$ cat config.mk
export PLATFORM = asap7
export DESIGN_NAME = friet_c_lwc_buffer_fifo
export DESIGN_NICKNAME = d
export VERILOG_FILES = /design/src/rtl/friet_c_lwc_pkg.sv /design/src/rtl/friet_c_lwc_fifo_mem.sv /design/src/rtl/friet_c_lwc_buffer_fifo.sv
export SDC_FILE = /design/constraint.sdc
export NUM_CORES = 1
export LEC_CHECK = 0
export BUFFER_PORTS_ARGS = -buffer_cell BUFx2_ASAP7_75t_R
export CAP_MARGIN = 10
export CORE_MARGIN = 1.2
export CORE_UTILIZATION = 34
export CORNER = BC
export CTS_CLUSTER_DIAMETER = 50
export DETAILED_ROUTE_END_ITERATION = 10
export PLACE_DENSITY = 0.55
export SYNTH_ARGS = -nofsm -noshare
export SYNTH_HDL_FRONTEND = slang
export SYNTH_SLANG_ARGS = --single-unit
$ cat constraint.sdc
# times in ps, capacitances in fF
create_clock -name clk -period 230 [get_ports clk]
set_input_delay 11.5 -clock clk [delete_from_list [all_inputs] [get_ports clk]]
set_output_delay 11.5 -clock clk [all_outputs]
set_load 5 [all_outputs]
$ cat src/rtl/friet_c_lwc_pkg.sv
// Shared helpers for the FRIET-C LWC buffers: constant width functions
// reused by the input FIFO and the output buffer.
package friet_c_lwc_pkg;

  function automatic int f_clog2(input int value);
    int r;
    int v;
    r = 0;
    v = value - 1;
    while (v > 0) begin
      r = r + 1;
      v = v >>> 1;
    end
    return r;
  endfunction

  // Pointer width; a single-entry store still needs one address bit.
  function automatic int f_ptr_width(input int depth);
    return (depth < 2) ? 1 : f_clog2(depth);
  endfunction

  function automatic int f_cnt_width(input int depth);
    return f_clog2(depth + 1);
  endfunction

endpackage

$ cat src/rtl/friet_c_lwc_fifo_mem.sv
// Register-array storage for the LWC buffer FIFO: one write port and one
// asynchronous read port, no reset so it can become distributed RAM later.
module friet_c_lwc_fifo_mem #(
  parameter int G_WIDTH = 32,
  parameter int G_DEPTH = 4,
  parameter int G_AW    = 2
) (
  input  logic               clk,
  input  logic               i_we,
  input  logic [G_AW-1:0]    i_waddr,
  input  logic [G_WIDTH-1:0] i_wdata,
  input  logic [G_AW-1:0]    i_raddr,
  output logic [G_WIDTH-1:0] o_rdata
);

  logic [G_WIDTH-1:0] r_mem [G_DEPTH];

  // Storage write port
  always_ff @(posedge clk) begin
    if (i_we) begin
      r_mem[i_waddr] <= i_wdata;
    end
  end

  assign o_rdata = r_mem[i_raddr];

endmodule

$ cat src/rtl/friet_c_lwc_buffer_fifo.sv
// Multi-entry valid/ready FIFO between the LWC data inputs and the FRIET-C
// core, with occupancy, almost-full/almost-empty flags and synchronous flush.
module friet_c_lwc_buffer_fifo
  import friet_c_lwc_pkg::*;
#(
  parameter int G_WIDTH        = 32,
  parameter int G_DEPTH        = 4,
  parameter int G_AFULL_LEVEL  = 3,
  parameter int G_AEMPTY_LEVEL = 1
) (
  input  logic                                clk,
  input  logic                                rst,
  input  logic                                flush,
  input  logic [G_WIDTH-1:0]                  din,
  input  logic                                din_valid,
  output logic                                din_ready,
  output logic [G_WIDTH-1:0]                  dout,
  output logic                                dout_valid,
  input  logic                                dout_ready,
  output logic [f_cnt_width(G_DEPTH)-1:0]     count,
  output logic                                almost_full,
  output logic                                almost_empty
);

  localparam int LP_AW = f_ptr_width(G_DEPTH);
  localparam int LP_CW = f_cnt_width(G_DEPTH);

  logic [LP_AW-1:0] r_wp;
  logic [LP_AW-1:0] r_rp;
  logic [LP_CW-1:0] r_count;
  logic             w_full;
  logic             w_push;
  logic             w_pop;

  assign w_full = (r_count == LP_CW'(G_DEPTH));

  // When full, a write is only allowed into the slot a same-cycle read frees.
  assign din_ready  = rst & ~flush & (~w_full | dout_ready);
  assign dout_valid = (r_count != {LP_CW{1'b0}});
  assign w_push     = din_valid & din_ready;
  assign w_pop      = dout_valid & dout_ready & ~flush;

  assign count        = r_count;
  assign almost_full  = (r_count >= LP_CW'(G_AFULL_LEVEL));
  assign almost_empty = (r_count <= LP_CW'(G_AEMPTY_LEVEL));

  // Pointer and occupancy state; flush wins over any handshake
  always_ff @(posedge clk or negedge rst) begin
    if (!rst) begin
      r_wp    <= {LP_AW{1'b0}};
      r_rp    <= {LP_AW{1'b0}};
      r_count <= {LP_CW{1'b0}};
    end else if (flush) begin
      r_wp    <= {LP_AW{1'b0}};
      r_rp    <= {LP_AW{1'b0}};
      r_count <= {LP_CW{1'b0}};
    end else begin
      if (w_push) begin
        r_wp <= r_wp + LP_AW'(1);
      end
      if (w_pop) begin
        r_rp <= r_rp + LP_AW'(1);
      end
      case ({w_push, w_pop})
        2'b10:   r_count <= r_count + LP_CW'(1);
        2'b01:   r_count <= r_count - LP_CW'(1);
        default: r_count <= r_count;
      endcase
    end
  end

  friet_c_lwc_fifo_mem #(
    .G_WIDTH (G_WIDTH),
    .G_DEPTH (G_DEPTH),
    .G_AW    (LP_AW)
  ) u_mem (
    .clk     (clk),
    .i_we    (w_push),
    .i_waddr (r_wp),
    .i_wdata (din),
    .i_raddr (r_rp),
    .o_rdata (dout)
  );

endmodule

After elaboration in Yosys (flattened, before gate mapping):

Memories as Yosys holds them, arrays and structs flattened.
Cells that the tools add are included.

* register bits after elaboration: 7
* bits in writable memories: 128
* input port bits: 37
* memories kept: 1

* add/sub/neg operators: 4
* $lt $le $gt $ge: 2
* eq/ne operators: 3
* muxes and demuxes: 8
* bitwise logic cells: 8
* reduce and logical (&&, ||, !) cells: 4

Memory list
* u_mem.r_mem: depth 4, width 32, rd ports 1, clocked after memory_dff 0, wr ports 1, line friet_c_lwc_fifo_mem.sv:16 `logic [G_WIDTH-1:0] r_mem [G_DEPTH];`

Operators by type and width (count)
* 2-bit 2-to-1 mux: 4
* 3-bit case mux with 2 select lines: 1
* 3-bit nonzero test: 2
* 1-bit bitwise AND: 5
* 2-bit by 1-bit adder with 2-bit output, second input constant: 2
* 2-bit nonzero test: 2
* 3-bit by 1-bit adder with 3-bit output, second input constant: 1
* 3-bit == test, second input constant: 1
* 3-bit by 2-bit greater-or-equal comparator with 1-bit output, second input constant: 1
* 3-bit by 1-bit less-or-equal comparator with 1-bit output, second input constant: 1
* 3-bit 2-to-1 mux: 1
* 3-bit by 1-bit subtractor with 3-bit output, second input constant: 1
* 2-bit by 1-bit == test with 1-bit output, second input constant: 1
* 2-bit == test, second input constant: 1
* 1-bit 2-to-1 mux: 2
* 1-bit NOT: 2
* 1-bit OR: 1

Longest topological paths before layout:

Gate-level depths: netlist (run 1).

* depth after elaboration: 8
* gate-level depth with buffers: 7

By module:

From an unflattened synthesis (run 1), not the netlist that was laid out.

* cells, all modules: 773
* area total of the unflattened synthesis: 95.805 um^2

Modules (own cells, without submodules)
* friet_c_lwc_fifo_mem: instances 1, cells an instance 713, area each 87.815 um^2, seq. area each 37.325 um^2
* friet_c_lwc_buffer_fifo: instances 1, cells an instance 60, area each 7.990 um^2, seq. area each 2.654 um^2

Least setup slack after synthesis (run 1):

No wires, ideal clock.

* path type: register -> register
* from: register r_count[2], in the netlist count[2]
* to: memory u_mem.r_mem[1][12]
* arrival time: 170.5 ps
* path slack: 44.5 ps
* cell stages (with the launch flop): 6
* path buffers: 1
* clock period less this slack: 185.5 ps
* cells stage by stage: DFFASRHQNx1 INVx2 AND4x1 OR4x2 BUFx6f AO21x2

* word-level cells in the longest chain between the ends: 7

Ends and longest elaborated chain
* from (decl): line friet_c_lwc_buffer_fifo.sv:30 `logic [LP_CW-1:0] r_count;`
* from (signal assigned): line friet_c_lwc_buffer_fifo.sv:52 `r_count <= {LP_CW{1'b0}};`
* from (signal assigned): line friet_c_lwc_buffer_fifo.sv:56 `r_count <= {LP_CW{1'b0}};`
* from (signal assigned): line friet_c_lwc_buffer_fifo.sv:65 `2'b10: r_count <= r_count + LP_CW'(1);`
* 3-bit == test: line friet_c_lwc_buffer_fifo.sv:35 `assign w_full = (r_count == LP_CW'(G_DEPTH));`
* 1-bit NOT: line friet_c_lwc_buffer_fifo.sv:38 `assign din_ready = rst & ~flush & (~w_full | dout_ready);`
* 1-bit OR: line friet_c_lwc_buffer_fifo.sv:38
* 1-bit bitwise AND: line friet_c_lwc_buffer_fifo.sv:38
* 1-bit bitwise AND: line friet_c_lwc_buffer_fifo.sv:40 `assign w_push = din_valid & din_ready;`
* 1-bit 2-to-1 mux: line friet_c_lwc_fifo_mem.sv:20 `if (i_we) begin`
* 1-bit 2-to-1 mux (not written as such): line friet_c_lwc_fifo_mem.sv:21 `r_mem[i_waddr] <= i_wdata;`
* to (decl): line friet_c_lwc_fifo_mem.sv:16

No other way between the ends.

Final worst setup path (run 1):

* from: register r_rp[0]
* to: output dout[26]

* word-level cells in the longest chain between the ends: 1

Ends and longest elaborated chain
* from (decl): line friet_c_lwc_buffer_fifo.sv:29 `logic [LP_AW-1:0] r_rp;`
* from (signal assigned): line friet_c_lwc_buffer_fifo.sv:51 `r_rp <= {LP_AW{1'b0}};`
* from (signal assigned): line friet_c_lwc_buffer_fifo.sv:55 `r_rp <= {LP_AW{1'b0}};`
* from (signal assigned): line friet_c_lwc_buffer_fifo.sv:62 `r_rp <= r_rp + LP_AW'(1);`
* memory read 4 x 32 bit
* to (decl): line friet_c_lwc_buffer_fifo.sv:17 `output logic [G_WIDTH-1:0] dout,`

No other way between the ends.

==> results.cfg, run 1 <==
[floorplanning]
core-area_um2 = 286
ios = 76
initial_utilization_pct = 34.9
chipHeight_um = 19.5
die_x_um = 19.5
die_area_um2 = 381
rows = 62

[timing]
slew_headroom_pct = 74.0
tightestPinTransition_ps = 83.1
rsz0062_at_grt = true
hold_viol = 0
drv_slew = 0
max_freq_mhz = 4230
finalCriticalPeriod_ps = 237
finalSetupViolCount = 20
fin_skew_ps = 4.20
worst_slack_ps = -6.58
finalCritPeriodShare_pct = 103

[synthesis]
avgSynthCellArea_um2 = 0.123
netlist_area_um2 = 99.8
synth_common_cells = 133 x INVx1, 128 x DFFHQNx1, 97 x AND4x1
netlist_instances = 813
yosysWarnings = 1
synth_top_area_share_pct = 37.4
synth.most_common_cell = INVx1
ys_seq_area_share_pct = 40.1
synth_area_leaders = DFFHQNx1 37%, AND4x1 9.9%, AO21x2 9.7%
synth_flop_cell = DFFHQNx1
async_flop_share_pct = 5.19
synthDistinctLibCells = 31
ys_seq_elements = 135
yosysTopAreaCell = DFFHQNx1

[routing]
ant_nets = 0
via_count = 8249
drt_iter0_markers = 187
wl_per_cell_um = 2.32
drt_first_pass_iters = 4
wl_um = 2660
viasPerCell = 7.19
drc = 0

[clock_network]
cts_tree = built
path_clk_slew_ps = 12
cts_max_path_buffers = 2
clkSinkCount = 135
htreeDepth = 4
cts_buffers = 17
clk_latency_ps = 62
cts_root_buf = BUFx4

[finish]
finalInstanceArea_um2 = 125
final_core_util_pct = 43.6
num_antenna_cells = 0
layout-drive-gt1-share_pct = 46.0
fill_cells = 1454
syn_to_final_growth_pct = 24.9
nNetsFinal = 1048

[pwr]
finalPower_mw = 2.80
powerDensity_mw_per_mm2 = 22500
peakVddDrop_uv = 6730
p_leak_nw = 84.7

[placement]
hpwl_um = 1450
io_buffers = 75
place_congestion = 0.524
place_area_um2 = 105

[grt]
grtUsageTotal_pct = 8.19
grt_max_degree = 49
grt_pass1_wl_um = 3980
grt_pass1_vias = 7428
grt_overflow = 0

[worst_hold_path]
hold_path.class = in -> reg
worstHoldPathCells = 6

[setup_path]
arrival_ps = 225
worst-path-max-fanout = 8
start_kind = flip-flop
r2r_cells = 6
end_kind = output pin
critPathRequiredTime_ps = 219
worstSetupPathType = reg -> out

[outcome]
violations = setup timing
status = finished, violations left

[run]
cap_violations = 0
[worst paths after layout]
| check | start | to | slack, ps |
|---|---|---|---|
| worst max-delay path | r_rp[0] | dout[26] | -7 |
| worst min-delay path | din_valid | count[1] | 7 |
| worst max register to register | count[1] | r_wp[1] | 11 |
| worst min register to register | u_mem.r_mem[3][1] | u_mem.r_mem[3][1] | 46 |
| max in group asynchronous | rst | r_rp[0] | 199 |
| min in group asynchronous | rst | count[1] | 12 |
[flip-flops by register name (all words and copies together) (netlist names)]
register,flops
count,3
r_rp,2
u_mem.r_mem,128
r_wp,2
[through the flow]
| step | hold slack (ps) | instances | setup WS, ps | setup TNS (ps) |
|---|---|---|---|---|
| floorplan | -5.40 | 819 | 44.5 | 0 |
| global placement | 15.8 | 971 | 31.3 | 0 |
| global route | 5.05 | 1148 | -13.2 | -297 |
| CTS | 4.83 | 1137 | -5.93 | -59.3 |
| detailed placement | 15.6 | 971 | 25.4 | 0 |
| finish | 6.53 | 1148 | -6.58 | -52.1 |
[per-layer routing]
layer  routed length [um]  global-route usage (%)  vias to the layer above  part of all wire, %
M7                      0                       0                        -                    0
M6                      0                       0                        0                    0
M5                     58                    1.94                        0                  2.2
M4                    206                    1.74                       58                  7.7
M3                   1260                    16.1                      445                   47
M2                   1140                    20.0                     4538                   43
M1                      -                       -                     3208                    -
[area by class of cell]
cell class / count / area, um2 / share of cell area (%)
well taps: 124 / 3.62 / 2.90
flip-flops and latches: 135 / 40.0 / 32.1
clock inverters: 8 / 1.20 / 0.959
multi-input cells: 460 / 46.3 / 37.1
clock buffers: 24 / 5.41 / 4.34
repair buffers: 251 / 21.6 / 17.4
tie cells: 7 / 0.306 / 0.246
inverters: 139 / 6.23 / 5.00
[what timing repair did]
item	4_1_cts	5_1_grt
hold endpoints to repair	142	0
cloned	4	5
endpoints found under the setup margin	33	33
setup buffers	4	8
hold buffers	126	0
gates resized for setup	29	17
pin swaps	0	1
[placed cells by master, fill, tap and decap left out, drive strengths merged, types with 2 or more instances in the layout]
cell         n
AND2         6
AND3         8
AND4        98
AO21       164
AOI21        2
BUF        275
CKINVDC      2
DFFASRHQN    7
DFFHQN     128
INV        145
NAND2       33
NOR2        34
OA21        35
OA211       33
OAI21        2
OR2          2
OR3          3
OR4          5
OR5         32
TIEHI        7
[cells by family after synthesis]
family          Yosys count  share of synthesized area, %
buf+inv                 217                          13.6
flops                   135                          40.1
simple gates            222                          22.2
other cells               1                        0.0438
compound gates          237                          23.9
xor+xnor                  1                         0.161
[power breakdown]
| group | switching, mW | leakage (nW) | internal (mW) |
|---|---|---|---|
| sequential | 0.0596 | 21.4 | 1.05 |
| clock | 0.410 | 5.87 | 0.696 |
| combinational | 0.276 | 57.4 | 0.305 |
[worst max-delay path: stages, from the launching register on]
cell         delay [ps]
DFFASRHQNx1          42
BUFx6f               19
BUFx6f               15
BUFx12f              12
NAND2x1               6
OA211x2              26
AO21x1               18
BUFx3                18
No activity file was read; power rests on OpenSTA's default activity.
==> run 2: changes to the inputs <==
- TNS_END_PERCENT: not set -> 50
==> run 2 against run 1 <==
  * The run still ends with setup timing unresolved
  * Clock-buffer cell count unchanged
  * Maximum frequency increased by 0.44%
  * Register-to-register slack about the same
  * Wire length decreased by 0.64%
  * Non-clock buffer count decreased by 10
  * Critical endpoint is now dout[19]
  * Worst hold slack improved by 1.4 ps
  * Power decreased by 0.30%
  * Combinational power decreased by 1%
  * Clock skew decreased by 0.63 ps
  * Sequential cell count unchanged
  * First-iteration DRC count increased by 3.7%
  * Sequential share of layout area increased by 0.38 points
==> results.cfg, run 2 (synthesis results as in run 1) <==
[pwr]
switchingPower_uw = 744
p_leak_nw = 82.0
finalPower_mw = 2.79
p_int_mw = 2.05
peakVddDrop_uv = 6730
powerDensity_mw_per_mm2 = 22700
share_comb_of_total_power_pct = 20.6
clkPwrFrac_pct = 39.6
p_seq_share_pct = 39.8
switching_share_pct = 26.6

[finish]
fill_cells = 1452
final_core_util_pct = 43.1
nNetsFinal = 1038
num_antenna_cells = 0
regArea_um2 = 40.0
final_common_cell = BUFx2
largest_reg_flops = 128
syn_to_final_growth_pct = 23.5
top_register = u_mem.r_mem
multi_input_area_um2 = 46.3
layout-drive-gt1-share_pct = 45.5
final_cell_mix = 176 x BUFx2, 132 x INVx1, 128 x DFFHQNx1

[grt]
grt_max_degree = 49
grt_pass1_vias = 7429
grt_pass1_wl_um = 3980
grtUsageTotal_pct = 8.19
grt_overflow = 0

[placement]
place_congestion = 0.524
hpwl_um = 1450
io_buffers = 75

[routing]
viasPerCell = 7.22
drt_iter0_markers = 194
ant_nets = 0
drc = 0
wl_um = 2640
via_count = 8213
wl_per_cell_um = 2.32
drt_first_pass_iters = 4

[worst_hold_path]
worstHoldPathCells = 6
whs_endpoint = count[1]
holdCritStartpoint = din_valid
hold_path.class = in -> reg

[floorplanning]
rows = 62
initial_utilization_pct = 34.9
die_x_um = 19.5
ios = 76
die_area_um2 = 381
chipHeight_um = 19.5
core-area_um2 = 286

[timing]
slew_headroom_pct = 73.1
hold_viol = 0
tightestPinTransition_ps = 86.1
setup_tns_ps = -32.8
finalSetupViolCount = 21
worst_slack_ps = -5.55
max_freq_mhz = 4250
finalCriticalPeriod_ps = 236
worst_hold_slack_ps = 7.93
finalCritPeriodShare_pct = 102
fin_skew_ps = 3.56
rsz0062_at_grt = true
drv_slew = 0

[outcome]
status = finished, violations left
violations = setup timing

[setup_path]
worst-path-max-fanout = 11
arrival_ps = 224
r2r_end = r_wp[1]
worstSetupPathType = reg -> out
rrSetupSlack_ps = 11
start_kind = flip-flop
critPathRequiredTime_ps = 219
r2r_cells = 6
timing.rr.start = count[1]
end_kind = output pin

[clock_network]
htreeDepth = 4
clkSinkCount = 135
cts_root_buf = BUFx4
path_clk_slew_ps = 11
cts_tree = built
cts_buffers = 17
clk_latency_ps = 61
cts_max_path_buffers = 2

[run]
cap_violations = 0
==> run 2: cell count changes in the layout (fill, tap and decap cells not counted), sizes merged <==
cell	change
BUF	-10
==> run 2: worst max path at each step <==
stage | from | cells past startpoint | end | slack, ps
finish | r_rp[0] | 6 | dout[19] | -6
global route | r_rp[0] | 6 | dout[19] | -13
CTS | r_rp[0] | 6 | dout[19] | -6
detailed placement | count[2] | 5 | u_mem.r_mem[1][25] | 25
global placement | count[2] | 5 | u_mem.r_mem[1][25] | 31
floorplan | count[2] | 5 | u_mem.r_mem[1][12] | 45
==> run 2: area by class of cell <==
type	count	share of cell area, %
Timing Repair Buffer	241	16.4
Multi-Input combinational cell	460	37.6
Sequential cell	135	32.5
Clock buffer	24	4.39
Clock inverter	8	0.971
Inverter	139	5.04
Tap cell	124	2.94
Tie cell	7	0.249
==> run 2: power by group through the flow <==
stage | logic (mW) | registers (mW) | clock network (mW)
floorplan | 0.402 | 1.13 | 0
CTS | 0.577 | 1.11 | 1.11
global route | 0.600 | 1.12 | 1.14
finish | 0.574 | 1.11 | 1.11
detailed placement | 0.507 | 1.14 | 0
global placement | 0.507 | 1.14 | 0
==> run 2: what timing repair did <==
action / CTS / global route
pin swaps: 0 / 0
hold endpoints to repair: 142 / 0
hold buffers: 126 / 0
resized for setup: 29 / 4
gates cloned: 4 / 1
setup buffers: 4 / 2
setup endpoints to repair: 33 / 33
==> run 2: critical path: stages, from the launching register on <==
cell,delay [ps]
DFFASRHQNx1,42
BUFx6f,20
BUFx24,22
NAND2x1,7
OA211x2,25
AO21x1,19
BUFx3,19
==> run 2: metrics by stage <==
stage | instance area, um2 | std cells | setup slack, ps
finish | 123 | 1138 | -5.55
detailed placement | 105 | 971 | 25.4
CTS | 123 | 1137 | -5.93
global placement | 105 | 971 | 31.3
global route | 123 | 1138 | -13.2
floorplan | 100 | 819 | 44.5
==> run 2: routing by layer <==
metal | wire, um | GRT usage [%]
M5 | 59 | 1.94
M7 | 0 | 0
M2 | 1120 | 20.0
M4 | 210 | 1.74
M3 | 1250 | 16.1
M6 | 0 | 0
==> run 3: changes to the inputs <==
- ABC_AREA: not set -> 1
==> run 3 against run 2 <==
  * The flow now finishes without violations
  * Die area decreased by 4.1%
  * Worst hold slack got worse by 6.3 ps
  * Final cell count decreased by 3.4%
  * Clock-buffer cell count increased by 6
  * Global-route usage decreased by 1.1 points
  * Maximum frequency increased by 3.2%
  * Sequential share of layout area increased by 1.1 points
  * Clock skew increased by 0.16 ps
  * Power increased by 42%
  * Register-to-register slack about the same
  * Critical path type unchanged
==> results.cfg, run 3 <==
[placement]
place_area_um2 = 102
io_buffers = 75
hpwl_um = 1240
dp.cells = 936
place_congestion = 0.536

[synthesis]
synth_compound_area_share_pct = 34.6
synth_common_cells = 194 x AO21x1, 132 x OAI21x1, 128 x DFFHQNx1
netlist_area_um2 = 95.1
synth_area_leaders = DFFHQNx1 39%, AO21x1 18%, OAI21x1 16%
ys_seq_area_share_pct = 42.0
synth_comb_area_leader = compound AO/OA/AOI/OAI gates
netlist_instances = 759
synth_flop_cell = DFFHQNx1
synthDistinctLibCells = 24
ys_seq_elements = 135
synth_top_area_share_pct = 39.3
yosysWarnings = 1
synth.most_common_cell = AO21x1
avgSynthCellArea_um2 = 0.125
yosysTopAreaCell = DFFHQNx1
yosys.area_share.simple_pct = 12.9
async_flop_share_pct = 5.19
synth_fa_ha_area_share_pct = 0
synth_xor_area_share_pct = 0.337

[routing]
drt_iter0_markers = 63
viasPerCell = 6.41
drt_first_pass_iters = 4
wl_um = 2090
drc = 0
wl_per_cell_um = 1.90
ant_nets = 0
via_count = 7046

[finish]
layout-drive-gt1-share_pct = 28.7
final_cell_mix = 194 x AO21x1, 171 x BUFx2, 132 x OAI21x1
nNetsFinal = 1001
fin_cells = 1099
num_antenna_cells = 0
finalInstanceArea_um2 = 119
fill_cells = 1447
largest_reg_flops = 128
top_register = u_mem.r_mem
final_core_util_pct = 43.5
syn_to_final_growth_pct = 25.4
final_common_cell = AO21x1

[setup_path]
timing.rr.start = count[0]
end_kind = output pin
rrSetupSlack_ps = 12
crit_top_cell = AO21x1
r2r_end = u_mem.r_mem[0][25]
start_kind = flip-flop
critical_path_depth = 5
arrival_ps = 217
critPathLaunch = r_rp[1]
r2r_cells = 8
cp_num_buf_inv = 2
crit_slowest_cell = DFFASRHQNx1
critPathRequiredTime_ps = 219
cpPeakStageDelay_ps = 48
critPathCapture = dout[1]
worst-path-max-fanout = 33
crit_chain = BUFx6f > AO21x1 > AO21x1 > NAND2x1 > BUFx3
cp_top_family = flip-flops
worstSetupPathType = reg -> out

[timing]
hold_viol = 0
fin_skew_ps = 3.73
max_freq_mhz = 4380
rsz0062_at_grt = true
tightestPinTransition_ps = 81.9
finalCritPeriodShare_pct = 99.3
drv_slew = 0
worst_hold_slack_ps = 1.63
slew_headroom_pct = 74.4
finalCriticalPeriod_ps = 228
finalSetupViolCount = 0

[clock_network]
cts_root_buf = BUFx4
clk_latency_ps = 62
cts_max_path_buffers = 2
htreeDepth = 4
cts_tree = built
clkSinkCount = 135
path_clk_slew_ps = 11
cts_buffers = 17

[floorplanning]
die_area_um2 = 366
rows = 61
initial_utilization_pct = 34.7
core-area_um2 = 274
ios = 76
die_x_um = 19.1
chipHeight_um = 19.1

[run]
cap_violations = 0

[grt]
grtUsageTotal_pct = 7.14
grt_pass1_wl_um = 3340
grt_pass1_vias = 6823
grt_max_degree = 66
grt_overflow = 0

[pwr]
peakVddDrop_uv = 10500
powerDensity_mw_per_mm2 = 33200
p_leak_nw = 72.1

[outcome]
status = complete, no violations

[worst_hold_path]
hold_path.class = in -> reg
[run 3: changes by cell type after synthesis, sizes merged, moves of 30 or more]
cell	change
OAI21	+130
OA211	-33
INV	-34
AO21	+30
OR5	-32
AND4	-97
OA21	-33
NAND2	+80
[run 3: tightest hold or removal path, delay by kind of cell]
kind / cells / cell delay (ps)
compound gates: 1 / 7
buf+inv: 5 / 56
[run 3: layout make-up]
class / instances / area [um2] / share of cell area (%)
tie cells: 7 / 0.306 / 0.257
flip-flops and latches: 135 / 40.0 / 33.5
inverters: 105 / 4.74 / 3.97
clock inverters: 2 / 0.146 / 0.122
clock buffers: 30 / 5.83 / 4.89
multi-input cells: 466 / 45.5 / 38.2
repair buffers: 232 / 19.2 / 16.1
well taps: 122 / 3.56 / 2.98
[run 3: what timing repair did]
action | in CTS | in global routing
setup buffers | 2 | 0
cloned | 4 | 1
resized for setup | 31 | 33
pin swaps | 0 | 12
endpoints found under the setup margin | 32 | 32
hold buffers | 119 | 5
endpoints found under the hold margin | 142 | 8
[run 3: layer usage]
metal / wire length (um) / up-vias / global-route usage [%]
M1: - / 2872 / -
M2: 871 / 3836 / 16.6
M3: 1010 / 278 / 14.3
M4: 154 / 60 / 2.04
M5: 54 / 0 / 1.81
M6: 0 / 0 / 0
M7: 0 / - / 0
[run 3: through the flow]
step / power [mW] / TNS, ps / worst slack, ps
floorplan: 2.48 / 0 / 10.3
global placement: 2.76 / 0 / 21.2
detailed placement: 2.76 / 0 / 19.4
CTS: 3.93 / 0 / 0.585
global route: 4.09 / -83.6 / -8.80
finish: 3.96 / 0 / 1.65
[run 3: logic make-up (layout without fill, tap and decap cells)]
kind of cell / count (synthesis) / after routing
AOI/OAI and AO/OA: 331 / 331
buffers and inverters: 157 / 369
DFF: 135 / 135
and+or+nand+nor: 133 / 133
xor gates and xnor gates: 2 / 2
other: 1 / 7
[run 3: how the worst min path moves through the flow]
stage | start | endpoint | slack, ps | cells after the start
global placement | rst | count[1] | 16 | 1
detailed placement | rst | count[1] | 16 | 1
floorplan | rst | count[0] | -5 | 0
global route | din[21] | u_mem.r_mem[1][21] | 0.2 | 6
finish | din[31] | u_mem.r_mem[1][31] | 2 | 6
CTS | din[16] | u_mem.r_mem[2][16] | 0.03 | 6
[run 3: power by group]
part	total [mW]	internal [mW]	switching (mW)
combinational	1.60	0.736	0.868
sequential	1.29	1.19	0.101
clock	1.06	0.695	0.366
total	3.96	2.62	1.33
